**src/rtl/arbitro_memoria_onchip.sv**
```systemverilog
// arbitro_memoria_onchip
// Round-robin arbiter that shares one on-chip memory port (Qsys style
// read/write/address/writedata + op_complete) among NUM_SOLICITANTES requesters.
// One request is latched at a time; the winner gets read data and a one-cycle
// listo pulse when the memory reports completion.
// Optional build macro ARBITRO_PRIORIDAD_FIJA_EN: fixed priority (lowest index
// wins, no rotating pointer). Ports and timing are identical in both builds.
module arbitro_memoria_onchip #(
  parameter int NUM_SOLICITANTES     = 4,
  parameter int BITS_MEMORY_DATA     = 32,
  parameter int BITS_ADDR_MEM_ONCHIP = 14
) (
  input  logic                                             clk,
  input  logic                                             reset,
  input  logic [NUM_SOLICITANTES-1:0]                      solicitud,
  input  logic [NUM_SOLICITANTES-1:0]                      escritura,
  input  logic [NUM_SOLICITANTES*BITS_ADDR_MEM_ONCHIP-1:0] direccion,
  input  logic [NUM_SOLICITANTES*BITS_MEMORY_DATA-1:0]     dato_escritura,
  output logic [NUM_SOLICITANTES-1:0]                      listo,
  output logic [BITS_MEMORY_DATA-1:0]                      dato_lectura,
  output logic [NUM_SOLICITANTES-1:0]                      concesion,
  input  logic                                             op_complete_mem,
  input  logic [BITS_MEMORY_DATA-1:0]                      data_mem,
  output logic                                             read_mem,
  output logic                                             write_mem,
  output logic [BITS_ADDR_MEM_ONCHIP-1:0]                  address_mem,
  output logic [BITS_MEMORY_DATA-1:0]                      write_data_mem
);

  localparam int PTR_W = $clog2(NUM_SOLICITANTES);

  localparam logic [1:0] REPOSO = 2'd0;
  localparam logic [1:0] ACCESO = 2'd1;
  localparam logic [1:0] FIN    = 2'd2;

  localparam logic [NUM_SOLICITANTES-1:0] UNO_HOT = NUM_SOLICITANTES'(1);

  logic [1:0]                      r_estado;
  logic [NUM_SOLICITANTES-1:0]     r_concesion;
  logic [NUM_SOLICITANTES-1:0]     r_listo;
  logic [BITS_MEMORY_DATA-1:0]     r_dato_lectura;
  logic                            r_read;
  logic                            r_write;
  logic [BITS_ADDR_MEM_ONCHIP-1:0] r_direccion;
  logic [BITS_MEMORY_DATA-1:0]     r_dato_escritura;

  logic                            w_hay_solicitud;
  logic [PTR_W-1:0]                w_ganador;
  logic                            w_escritura_sel;
  logic [BITS_ADDR_MEM_ONCHIP-1:0] w_direccion_sel;
  logic [BITS_MEMORY_DATA-1:0]     w_dato_sel;

`ifdef ARBITRO_PRIORIDAD_FIJA_EN

  // Fixed priority: downward scan so the lowest set index is the last writer.
  always_comb begin
    // NOTE: every variable gets a default before any conditional write, so no
    // path leaves it unassigned and no latch is inferred.
    w_hay_solicitud = 1'b0;
    w_ganador       = '0;
    for (int i = NUM_SOLICITANTES - 1; i >= 0; i--) begin
      if (solicitud[i]) begin
        w_hay_solicitud = 1'b1;
        w_ganador       = PTR_W'(i);
      end
    end
  end

`else

  logic [PTR_W-1:0] r_puntero;
  logic [PTR_W-1:0] r_indice;
  logic [PTR_W-1:0] w_pos;

  // Round robin: scan offsets downward from pointer+N-1 to pointer+0 so the
  // first set bit at or after the pointer is the one that sticks.
  always_comb begin
    w_hay_solicitud = 1'b0;
    w_ganador       = '0;
    w_pos           = '0;
    for (int i = NUM_SOLICITANTES - 1; i >= 0; i--) begin
      w_pos = PTR_W'((int'(r_puntero) + i) % NUM_SOLICITANTES);
      if (solicitud[w_pos]) begin
        w_hay_solicitud = 1'b1;
        w_ganador       = w_pos;
      end
    end
  end

  // Remember the owner and advance the pointer past it once its access is done.
  always_ff @(posedge clk or posedge reset) begin
    if (reset) begin
      r_indice  <= '0;
      r_puntero <= '0;
    end else begin
      if (r_estado == REPOSO && w_hay_solicitud) begin
        r_indice <= w_ganador;
      end
      if (r_estado == ACCESO && op_complete_mem) begin
        r_puntero <= (r_indice == PTR_W'(NUM_SOLICITANTES - 1)) ? '0 : r_indice + 1'b1;
      end
    end
  end

`endif

  // Select the winner's operation, address and write-data slices.
  always_comb begin
    w_escritura_sel = 1'b0;
    w_direccion_sel = '0;
    w_dato_sel      = '0;
    for (int i = 0; i < NUM_SOLICITANTES; i++) begin
      if (w_ganador == PTR_W'(i)) begin
        w_escritura_sel = escritura[i];
        w_direccion_sel = direccion[i*BITS_ADDR_MEM_ONCHIP +: BITS_ADDR_MEM_ONCHIP];
        w_dato_sel      = dato_escritura[i*BITS_MEMORY_DATA +: BITS_MEMORY_DATA];
      end
    end
  end

  // Access sequencer: REPOSO grants, ACCESO holds the command, FIN pulses listo.
  always_ff @(posedge clk or posedge reset) begin
    // NOTE: sequential state uses non-blocking assignments so every register
    // samples pre-edge values, regardless of statement order.
    if (reset) begin
      r_estado         <= REPOSO;
      r_concesion      <= '0;
      r_listo          <= '0;
      r_dato_lectura   <= '0;
      r_read           <= 1'b0;
      r_write          <= 1'b0;
      r_direccion      <= '0;
      r_dato_escritura <= '0;
    end else begin
      case (r_estado)
        REPOSO: begin
          if (w_hay_solicitud) begin
            r_concesion      <= UNO_HOT << w_ganador;
            r_read           <= ~w_escritura_sel;
            r_write          <= w_escritura_sel;
            r_direccion      <= w_direccion_sel;
            r_dato_escritura <= w_escritura_sel ? w_dato_sel : '0;
            r_estado         <= ACCESO;
          end
        end
        ACCESO: begin
          if (op_complete_mem) begin
            if (r_read) begin
              r_dato_lectura <= data_mem;
            end
            r_read   <= 1'b0;
            r_write  <= 1'b0;
            r_listo  <= r_concesion;
            r_estado <= FIN;
          end
        end
        FIN: begin
          r_listo     <= '0;
          r_concesion <= '0;
          r_estado    <= REPOSO;
        end
        default: begin
          r_estado <= REPOSO;
        end
      endcase
    end
  end

  assign listo          = r_listo;
  assign dato_lectura   = r_dato_lectura;
  assign concesion      = r_concesion;
  assign read_mem       = r_read;
  assign write_mem      = r_write;
  assign address_mem    = r_direccion;
  assign write_data_mem = r_dato_escritura;

endmodule

```
**config.mk**
```make
export PLATFORM = ihp-sg13g2
export DESIGN_NAME = arbitro_memoria_onchip
export DESIGN_NICKNAME = d
export VERILOG_FILES = /design/src/rtl/arbitro_memoria_onchip.sv
export SDC_FILE = /design/constraint.sdc
export NUM_CORES = 1
export LEC_CHECK = 0
export CAP_MARGIN = 15
export CORE_ASPECT_RATIO = 1.75
export CORE_MARGIN = 18
export CORE_UTILIZATION = 63
export CTS_CLUSTER_DIAMETER = 150
export CTS_CLUSTER_SIZE = 5
export DETAILED_ROUTE_END_ITERATION = 10
export DONT_BUFFER_PORTS = 1
export GPL_TIMING_DRIVEN = 0
export PLACE_DENSITY = 0.81
export SLEW_MARGIN = 20
export SYNTH_ARGS = -nofsm -noshare
export SYNTH_HDL_FRONTEND = slang
export SYNTH_SLANG_ARGS = --single-unit
```
**constraint.sdc**
```tcl
create_clock -name clk -period 2.8 [get_ports clk]
set_clock_uncertainty 0.2 [all_clocks]
set_input_delay 0 -clock clk [delete_from_list [all_inputs] [get_ports clk]]
set_output_delay 0 -clock clk [all_outputs]
set_load 0.03 [all_outputs]
```
* Yosys cells after proc, flatten, opt, wreduce, memory -nomap -nowiden
Index checks and enable logic that the tools add are counted.
Widths: inputs -> output; s select.
** Storage, ports and cells
- Register bits :: 94
- Output and inout port bits :: 88
- Word-level logic and storage cells :: 83
- Input port bits :: 227
** Operators by class
- Mux-type cells :: 42
- Reductions and logical operators :: 13
- Add/subtract/negate cells :: 4
- Shift operators :: 1
- Bitwise gates (word level) :: 1
- Equality and inequality tests :: 8
- Magnitude comparators :: 4
** Operators with widths (number)
- $mux 32 :: 5
- $mux 14 :: 4
- $pmux 4 s2 :: 2
- $mux 1 :: 15
- $mux 2 :: 7
- $lt 2x3->1 const B :: 4
- $bmux 1 s2 :: 4
- $eq 2x2->1 const B :: 4
- $mux 4 :: 2
- $reduce_and 2->1 :: 4
- $reduce_and 3->1 :: 2
- $reduce_bool 2->1 :: 3
- $add 2x1->2 const B :: 2
- $add 2x2->2 const B :: 2
- $eq 2x1->1 const B :: 2
- $logic_not 2->1 :: 2
- $ne 2x2->1 const B :: 2
- $pmux 1 s2 :: 2
- $pmux 2 s2 :: 1
- $shl 1x2->4 const A :: 1
- $logic_and 1x1->1 :: 2
- $not 1->1 :: 1

* Logic depth before layout (Yosys ltp)
Gate-level depths: netlist of the first run.
- Word-level depth :: 15
- Gate-level depth with buffers :: 9
- Depth with buffers taken out :: 5

* Worst setup path after synthesis of the first run
Ideal clock, no wire load.
- Path type :: register to register
- Start point :: reg r_puntero[1]
- End point :: reg r_direccion[2] (netlist: address_mem[2])
- Data required time :: 2.478 ns
- Arrival time :: 1.084 ns
- Slack :: 1.394 ns
- Setup time :: 0.122 ns
- Cell stages (with the launch flop) :: 10
- Period minus slack after synthesis :: 1.406 ns
- Buffers on the path :: 4
- Cell sequence :: dfrbpq_1 -> buf_8 -> inv_8 -> or4_2 -> and2_1 -> buf_8 -> buf_16 -> buf_8 -> mux4_1 -> mux2_1
** Between the ends
- Cells in the longest elaborated chain, start to end :: 12
- Elaborated cells on any way between the ends :: 28
- Those cells by class :: add/sub (3); eq/ne (3); mux (20); reduce/logical (2)
** Ends and longest elaborated chain
- start: declaration :: line 71 : logic [PTR_W-1:0] r_puntero;
- start signal: assignment :: line 100 : r_puntero <= (r_indice == PTR_W'(NUM_SOLICITANTES - 1)) ? '0 : r_indice + 1'b1;
- $add 2x2->2 :: line 82 : w_pos = PTR_W'((int'(r_puntero) + i) % NUM_SOLICITANTES);
- $bmux 1 s2 :: line 83 : if (solicitud[w_pos]) begin
- $mux 1 (implied by the code) :: line 83
- $mux 2 (4 in a row) :: line 83
- $logic_not 2->1 :: line 113 : if (w_ganador == PTR_W'(i)) begin
- $mux 14 (4 in a row) :: line 113
- end signal: assignment :: line 141 : r_direccion <= w_direccion_sel;
- end: declaration :: line 44 : logic [BITS_ADDR_MEM_ONCHIP-1:0] r_direccion;
Parallel ways exist; a longest one is shown, timed or not. The select of a mux whose other input is x is not followed.
A chain may end at the register's enable or synchronous reset.

* Worst setup path in the final report of the first run
- Start point :: reg r_puntero[1]
- End point :: reg r_dato_escritura[31] (netlist: write_data_mem[31])
** Between the ends
- Cells in the longest elaborated chain, start to end :: 13
- Elaborated cells on any way between the ends :: 33
- Those cells by class :: add/sub (3); eq/ne (3); mux (25); reduce/logical (2)
** Ends and longest elaborated chain
- $add 2x2->2 :: line 82
- $bmux 1 s2 :: line 83
- $mux 1 (implied by the code) :: line 83
- $mux 2 (4 in a row) :: line 83
- $logic_not 2->1 :: line 113
- $mux 32 / $mux 1 (equally long branches) (4 in a row) :: line 113
- $mux 32 :: line 142 : r_dato_escritura <= w_escritura_sel ? w_dato_sel : '0;
- end signal: assignment :: line 142
- end: declaration :: line 45 : logic [BITS_MEMORY_DATA-1:0] r_dato_escritura;
Parallel ways exist; a longest one is shown, timed or not. The select of a mux whose other input is x is not followed.

==> flow_summary.yaml, run 1 <==
synth:
  synthFlopType: "dfrbpq_1"
  synth_most_common_cell: "dfrbpq_1"
  synthCells: 376
  synth_largest_area_cell: "dfrbpq_1"
  synth_area_leaders: "dfrbpq_1, mux4_1, mux2_1"
  synth_top_area_frac: 0.489
  syn-cell-area_mm2: 0.00942
  ys_seq_elements: 94
  synth_common_cells: "dfrbpq_1, mux2_1, mux4_1, and2_1, a21o_1"
  ys.warnings.count: 1
  yosysUniqueCellTypes: 31
  syn_area_per_cell_um2: 25.1
  yosysSeqAreaShare: 0.489
  syn_nets: 603
floorplanning:
  die_w_um: 128
  die_area_mm2: 0.0254
  rows: 42
  core_mm2: 0.0146
  ios: 315
  initial_utilization: 0.644
  die_y_um: 198
  tapCellCount: 0
critical_path:
  startpoint_type: "register"
  cp_slowest_stage_delay_ps: 410
  critPathSlowestCell: "dlygate4sd3_1"
  criticalPathCategory: "register to register"
  cp_max_fo: 8
  r2r_cells: 11
  path_buf_inv: 7
  path_depth: 11
  rr_endpoint: "write_data_mem[31]"
  cp.arrival_ps: 2690
  cp.required_ps: 2770
  critical_path.cell_chain: "buf_8 -> buf_1 -> or4_2 -> and2_1 -> buf_8 -> buf_16 -> buf_1 -> mux4_1 -> dlygate4sd3_1 -> a21o_1 -> dlygate4sd3_1"
  end_kind: "register"
  r2r_slack_ps: 80
  critical_path.top_delay_family: "buffers and inverters"
  r2r-start: "r_puntero[1]"
final_layout:
  final_nets: 820
  finish.utilization: 0.891
  area_growth_pct: 38.5
  layoutNonFillerInstCount: 593
  post_route_cells_drive_above_1_share: 0.0911
  diodes: 0
grt:
  antenna_found_initial: 0
  grt_pass1_wl_um: 38700
  groute.usage.overall: 0.147
  grt_max_degree: 17
  grt_pass1_vias: 4204
  grt_overflow: 0
status:
  status: "finished, violations left"
  violations: "max-fanout violations"
clock_tree:
  cts_buffer_depth: 2
  numClockSinks: 94
  clkLatencyLatePin_ps: 290
  cts_tree: "done"
  cts_root_buffer: "buf_8"
  htreeDepth: 4
  cts_buffers: 17
  clk_pin_slew_ps: 30
timing:
  drv_fanout: 1
  final_max_slew_viol_count: 0
  relSlewSlack: 0.826
  min_period_ps: 2720
  tightest_slew_ps: 436
  hold_violations: 0
  fmax_mhz: 368
  finalSetupViolations: 0
  post-route-period-util: 0.970
drt:
  viasPerCell: 7.62
  drc: 0
  wire_per_inst_um: 51.0
  first_pass_iters: 4
  wirelength_um: 30200
  initialDrtViolationCount: 430
  num_vias: 4521
  ant_nets: 0
pwr:
  p_leak_uw: 0.272
  p_per_area_mw_per_mm2: 579
  total_power_uw: 7560
  ir_worst_vdd_mv: 5.64
place:
  place_congestion: 0.742
  io_buffers: 0
  post-dp-hpwl_um: 19300
  post-place-cells: 417
job:
  cap_violations: 0
hold_path:
  hold_class: "input pin to asynchronous set/reset pin"
==> stage by stage <==
| step | hold slack [ps] | setup TNS, ps | worst slack (ps) | area [um2] |
|---|---|---|---|---|
| 2_1_floorplan | -70.8 | 0 | 771 | 9420 |
| 3_3_place_gp | -67.4 | 0 | 282 | 9420 |
| 3_5_place_dp | -69.5 | 0 | 612 | 9720 |
| 4_1_cts | -213 | 0 | 126 | 12200 |
| 5_1_grt | 2.28 | -4.06 | -4.06 | 13000 |
| 6_report | 8.02 | 0 | 83.8 | 13000 |
==> registers in the layout, summed over array words and instances, names as in the netlist <==
| signal | count |
|---|---|
| dato_lectura | 32 |
| write_data_mem | 32 |
| address_mem | 14 |
| concesion | 4 |
| listo | 4 |
| r_estado | 2 |
| r_indice | 2 |
| r_puntero | 2 |
| read_mem | 1 |
| write_mem | 1 |
==> tightest hold or removal path: cells and delay by family <==
kind,cells,cell delay [ps]
buffers and inverters,3,350
==> worst max path at each step <==
stage / from / to / slack, ps
after floorplan: reset / address_mem[0] / 770
after global placement: reset / address_mem[0] / 280
after detailed placement: r_puntero[1] / write_data_mem[7] / 610
after CTS: r_puntero[1] / write_data_mem[6] / 130
after global routing: r_puntero[1] / write_data_mem[31] / -4
final: r_puntero[1] / write_data_mem[31] / 80
==> per-layer routing <==
metal / vias to the layer above / global-route usage / wire [um]
Metal4: 5 / 0.00960 / 2140
Metal2: 2303 / 0.389 / 16200
Metal3: 258 / 0.208 / 11800
Metal5: - / 0 / 50
Metal1: 1955 / - / -
==> cells in the final DEF, fill, tap and decap left out, drive strengths merged, types with 2 or more instances in the layout <==
| cell | synthesis | routed |
|---|---|---|
| dfrbpq | 94 | 94 |
| nor2b | 7 | 7 |
| nand3 | 4 | 4 |
| mux2 | 46 | 46 |
| mux4 | 46 | 46 |
| nand2b | 5 | 5 |
| a22oi | 7 | 7 |
| a21oi | 3 | 3 |
| a21o | 33 | 33 |
| nor4 | 5 | 5 |
| or4 | 2 | 2 |
| nand2 | 19 | 19 |
| and2 | 37 | 37 |
| nor2 | 4 | 4 |
| dlygate4sd3 | 0 | 157 |
| a221oi | 4 | 4 |
| buf | 32 | 90 |
| o21ai | 10 | 10 |
| inv | 14 | 16 |
==> kinds of logic (layout without fill, tap and decap cells) <==
| logic type | after synthesis | in the layout | synth area share |
|---|---|---|---|
| and+or+nand+nor | 86 | 86 | 0.0828 |
| xor gates and xnor gates | 1 | 1 | 0.00154 |
| buffers and inverters | 46 | 263 | 0.0809 |
| AOI/OAI and AO/OA | 57 | 57 | 0.0712 |
| DFF | 94 | 94 | 0.489 |
| muxes | 92 | 92 | 0.275 |
==> where the power goes <==
part / total [uW] / internal [uW] / switching [uW]
clock network: 1280 / 857 / 425
registers: 3610 / 2700 / 918
logic: 2660 / 1810 / 854
total: 7560 / 5360 / 2200
==> timing repair <==
item	CTS	global route
resized for setup	0	1
setup buffers	0	0
hold buffers	103	54
hold endpoints to repair	97	27
setup endpoints to repair	0	2
==> cell type report <==
type | count | area [um2]
multi-input cells | 236 | 4050
clock inverters | 2 | 10.9
plain buffers | 32 | 671
inverters | 14 | 90.7
fillers | 313 | 1590
flip-flops and latches | 94 | 4600
repair buffers | 198 | 2860
clock buffers | 17 | 749
(Power assumes the default switching activity.)
==> run 2: changes to the inputs <==
ABC_AREA = 1   (was unset)
==> run 2 against run 1 <==
Compared with the run above: the run ends with max-fanout violations, negative setup slack unresolved; maximum frequency decreased by 7.8%; synthesized cell count rose by 63%; worst hold slack better by 8.8 ps; global-route usage is 3.8 points higher; register-to-register slack got worse by 230 ps; non-clock buffer count rose by 86; critical path type unchanged.
==> flow_summary.yaml, run 2 <==
status:
  status: "finished, violations left"
  violations: "max-fanout violations, negative setup slack"
critical_path:
  r2r-start: "r_puntero[0]"
  cp.required_ps: 2770
  r2r_slack_ps: -150
  end_kind: "register"
  cp.arrival_ps: 2920
  startpoint_type: "register"
  r2r_cells: 15
  rr_endpoint: "address_mem[2]"
  criticalPathCategory: "register to register"
  cp_max_fo: 8
clock_tree:
  cts_tree: "done"
  htreeDepth: 4
  clk_pin_slew_ps: 30
  cts_root_buffer: "buf_8"
  cts_buffers: 17
  clkLatencyLatePin_ps: 300
  numClockSinks: 94
  cts_buffer_depth: 2
synth:
  synth_most_common_cell: "nand2_1"
  syn_nets: 840
  yosysSeqAreaShare: 0.470
  synth_top_area_frac: 0.470
  synth_common_cells: "nand2_1, dfrbpq_1, a21oi_1, nand2_2, nor2b_1"
  synthFlopType: "dfrbpq_1"
  ys.warnings.count: 1
  syn-cell-area_mm2: 0.00980
  synthCells: 613
  synth_area_leaders: "dfrbpq_1, nand2_1, nand2_2"
  syn_area_per_cell_um2: 16.0
  yosysUniqueCellTypes: 25
  synth_largest_area_cell: "dfrbpq_1"
  ys_seq_elements: 94
drt:
  wire_per_inst_um: 51.7
  initialDrtViolationCount: 1081
  viasPerCell: 7.96
  drc: 0
  wirelength_um: 47200
  ant_nets: 0
  first_pass_iters: 5
  num_vias: 7272
timing:
  fmax_mhz: 339
  hold_violations: 0
  post-route-period-util: 1.05
  drv_fanout: 1
  relSlewSlack: 0.870
  final_max_slew_viol_count: 0
  min_period_ps: 2950
  tightest_slew_ps: 327
  finalSetupViolations: 26
  setup_slack_ps: -147
grt:
  grt_pass1_vias: 5597
  grt_pass1_wl_um: 50100
  grt_max_degree: 17
  groute.usage.overall: 0.185
  grt_overflow: 0
  antenna_found_initial: 0
floorplanning:
  die_area_mm2: 0.0262
  ios: 315
  initial_utilization: 0.644
  tapCellCount: 0
  die_y_um: 201
  core_mm2: 0.0152
  rows: 43
  die_w_um: 130
final_layout:
  post_route_cells_drive_above_1_share: 0.156
  final_cell_mix: "dlygate4sd3_1, nand2_1, dfrbpq_1"
  diodes: 0
  layout_commonest_cell: "dlygate4sd3_1"
  layout.area.seq_mm2: 0.00460
  area_growth_pct: 50.2
  finish.utilization: 0.968
  multi_input_area_mm2: 0.00441
  fill_cells: 172
  final_nets: 1140
  stdcell_area_mm2: 0.0147
place:
  dpl_cell_area_mm2: 0.0101
  post-dp-hpwl_um: 23800
  preCtsSetupSlack_ps: 104
  io_buffers: 0
  place_congestion: 0.660
job:
  cap_violations: 0
hold_path:
  hold_class: "input pin to asynchronous set/reset pin"
[run 2: cell count changes in the layout (fill, tap and decap cells not counted), moves of 11 or more]
cell / change
nor2b_1: +45
a21o_1: -32
a21oi_1: +76
nor2_2: +11
and2_1: -37
a22oi_1: +16
nor2_1: +21
nand2_1: +118
mux4_1: -46
nand2_2: +70
mux2_1: -14
dlygate4sd3_1: +74
[run 2: timing repair]
| action | CTS | global route |
|---|---|---|
| hold endpoints to repair | 90 | 40 |
| setup buffers | 0 | 1 |
| resized for setup | 0 | 13 |
| hold buffers | 136 | 95 |
| endpoints found under the setup margin | 0 | 46 |
[run 2: worst max path at each step]
stage	startpoint	endpoint	slack, ps
final	r_puntero[0]	address_mem[2]	-150
after global routing	r_puntero[0]	address_mem[7]	-230
after CTS	r_puntero[0]	write_data_mem[25]	70
after detailed placement	r_puntero[0]	write_data_mem[4]	100
after global placement	reset	write_data_mem[28]	270
after floorplan	reset	address_mem[0]	770
[run 2: per-stage QoR]
stage                     TNS [ps]  hold slack, ps  instances
after floorplan                  0            -119        613
after global placement           0            -113        613
after detailed placement         0            -111        658
after CTS                        0            -308        813
after global routing         -4100           -19.3        913
final                        -1210            16.8        913
[run 2: layout make-up]
class                   count  share of cell area
plain buffers              35              0.0444
clock buffers              17              0.0509
clock inverters             2            0.000739
inverters                  24             0.00912
multi-input cells         460               0.299
flip-flops and latches     94               0.313
repair buffers            281               0.283
[run 2: critical path, cell delays in order (launching register included)]
cell,delay [ps]
dfrbpq_1,260
buf_16,110
buf_2,140
nor2_2,90
nor2_1,160
nor2_1,150
inv_2,90
nand2_2,90
nor2b_1,90
nor2_2,100
nor2_2,190
buf_2,170
buf_1,270
a21oi_1,170
a21oi_1,130
dlygate4sd3_1,420
[run 2: metal layers]
layer | wire length [um] | global-route usage | share of wire
Metal2 | 19700 | 0.518 | 0.42
Metal3 | 17100 | 0.241 | 0.36
Metal4 | 10100 | 0.0246 | 0.21
Metal5 | 339 | 0 | 0.0072
[run 2: logic make-up (layout without fill, tap and decap cells)]
kind of cell	after synthesis	count (layout)	synth area share
multiplexers	32	32	0.0592
AO/OA/AOI/OAI	122	122	0.118
flip-flops	94	94	0.470
AND/OR/NAND/NOR	303	303	0.268
buffers and inverters	59	359	0.0803
XOR/XNOR	3	3	0.00444
Power of run 2 is not shown: default switching activity piles up to over one toggle a cycle in this logic, so the estimate is an artifact.
==> run 3: changes to the inputs <==
ABC_AREA = unset   (was 1)
RECOVER_POWER = 50   (was unset)
REMOVE_ABC_BUFFERS = 1   (was unset)
==> run 3 against run 2 <==
Compared with the run above: the run ends with max-fanout violations unresolved; count of clock-buffer cells in the layout stayed put; utilization is 9.5 points lower; maximum frequency is 6.1% higher; final cell count is 35% lower; worst hold slack worse by 13 ps.
==> flow_summary.yaml, run 3 (synthesis results as in run 1) <==
place:
  place_congestion: 0.693
  io_buffers: 0
  post-dp-hpwl_um: 18500
  preCtsSetupSlack_ps: 103
critical_path:
  cp_max_fo: 8
  cp.arrival_ps: 2750
  crit_start: "r_puntero[1]"
  startpoint_type: "register"
  criticalPathCategory: "register to register"
  end_kind: "register"
  r2r-start: "r_puntero[1]"
  r2r_cells: 10
  cp.required_ps: 2770
  rr_endpoint: "address_mem[1]"
  r2r_slack_ps: 20
pwr:
  p_leak_uw: 0.277
  ir_worst_vdd_mv: 4.39
  p_per_area_mw_per_mm2: 565
timing:
  post-route-period-util: 0.992
  final_max_slew_viol_count: 0
  tightest_slew_ps: 347
  fmax_mhz: 360
  hold_violations: 0
  finalSetupViolations: 0
  drv_fanout: 1
  min_period_ps: 2780
  relSlewSlack: 0.862
  setup_slack_ps: 23.0
clock_tree:
  cts_tree: "done"
  clkLatencyLatePin_ps: 300
  cts_buffer_depth: 2
  cts_buffers: 17
  cts_setup_buffers: 0
  cts_root_buffer: "buf_8"
  clk_pin_slew_ps: 30
  numClockSinks: 94
  htreeDepth: 4
final_layout:
  layout.area.seq_mm2: 0.00460
  multi_input_area_mm2: 0.00405
  layout_commonest_cell: "dlygate4sd3_1"
  post_route_cells_drive_above_1_share: 0.0455
  fill_cells: 342
  finish.utilization: 0.873
  area_growth_pct: 35.6
  diodes: 0
  final_cell_mix: "dlygate4sd3_1, dfrbpq_1, buf_1"
  final_nets: 820
status:
  status: "finished, violations left"
  violations: "max-fanout violations"
drt:
  wirelength_um: 31500
  wire_per_inst_um: 53.1
  initialDrtViolationCount: 381
  ant_nets: 0
  viasPerCell: 7.71
  num_vias: 4574
  drc: 0
  first_pass_iters: 4
hold_path:
  hold_class: "input pin to register"
  min_path_cells: 5
  holdCritStartpoint: "solicitud[3]"
  holdPathEnd: "r_indice[1]"
floorplanning:
  die_y_um: 198
  die_area_mm2: 0.0254
  tapCellCount: 0
  die_w_um: 128
  core_mm2: 0.0146
  initial_utilization: 0.644
  rows: 42
  ios: 315
job:
  cap_violations: 0
grt:
  grt_max_degree: 17
  groute.usage.overall: 0.138
  grt_pass1_wl_um: 36700
  antenna_found_initial: 0
  grt_pass1_vias: 4135
  grt_overflow: 0
run 3: cell types whose count changed in the layout (fill, tap and decap cells not counted), sizes merged, moves of 32 or more:
cell         previous run  this run
nand2                 207        19
nor2b                  51         7
dlygate4sd3           231       176
a21o                    1        33
nor2                   36         4
mux4                    0        46
and2                    0        37
a21oi                  80         3
run 3: where the power goes:
group	switching [uW]	internal, uW
Sequential	934	2700
Clock	429	857
Combinational	787	1520
run 3: metrics by stage:
stage	instances	total power, uW	hold slack (ps)	cell area, um2	setup TNS (ps)
2_1_floorplan	344	4860	-70.6	8750	0
3_3_place_gp	344	5230	-69.5	8750	-18500
3_5_place_dp	398	5160	-69.3	9140	0
4_1_cts	518	6820	-208	11600	0
5_1_grt	593	7420	0.980	12800	-72.7
6_report	593	7220	3.68	12800	0
run 3: cell type report:
cell class	instances	share of cell area
timing repair buffer	230	0.256
clock buffer	17	0.0586
multi-input combinational	236	0.317
clock inverter	2	0.000852
sequential	94	0.360
inverter	14	0.00710
run 3: timing repair:
item                                    in CTS  in global routing
gates resized for setup                      0                  3
hold endpoints to repair                    97                 35
hold buffers                               101                 75
endpoints found under the setup margin       0                  4
run 3: worst max path at each step:
stage | endpoint | depth (start not counted) | slack [ps]
after floorplan | write_data_mem[11] | 5 | 310
after global routing | address_mem[1] | 10 | -40
final | address_mem[1] | 10 | 20
after global placement | write_data_mem[31] | 3 | -540
after detailed placement | write_data_mem[3] | 10 | 100
after CTS | write_data_mem[3] | 10 | 80
run 3: metal layers:
layer,up-vias,track usage,wire length (um)
Metal1,1950,-,-
Metal2,2361,0.352,16200
Metal3,259,0.206,12800
Metal4,4,0.00634,2460
Metal5,-,0.00118,10
run 3: critical path, cell delays in order, from the launching register on:
cell and delay, ps:
dfrbpq_1 260, buf_1 210, nand2_1 70, a221oi_1 100, nor2_1 150, buf_1 300, buf_2 290, buf_1 260
mux4_1 290, dlygate4sd3_1 400, mux2_1 120
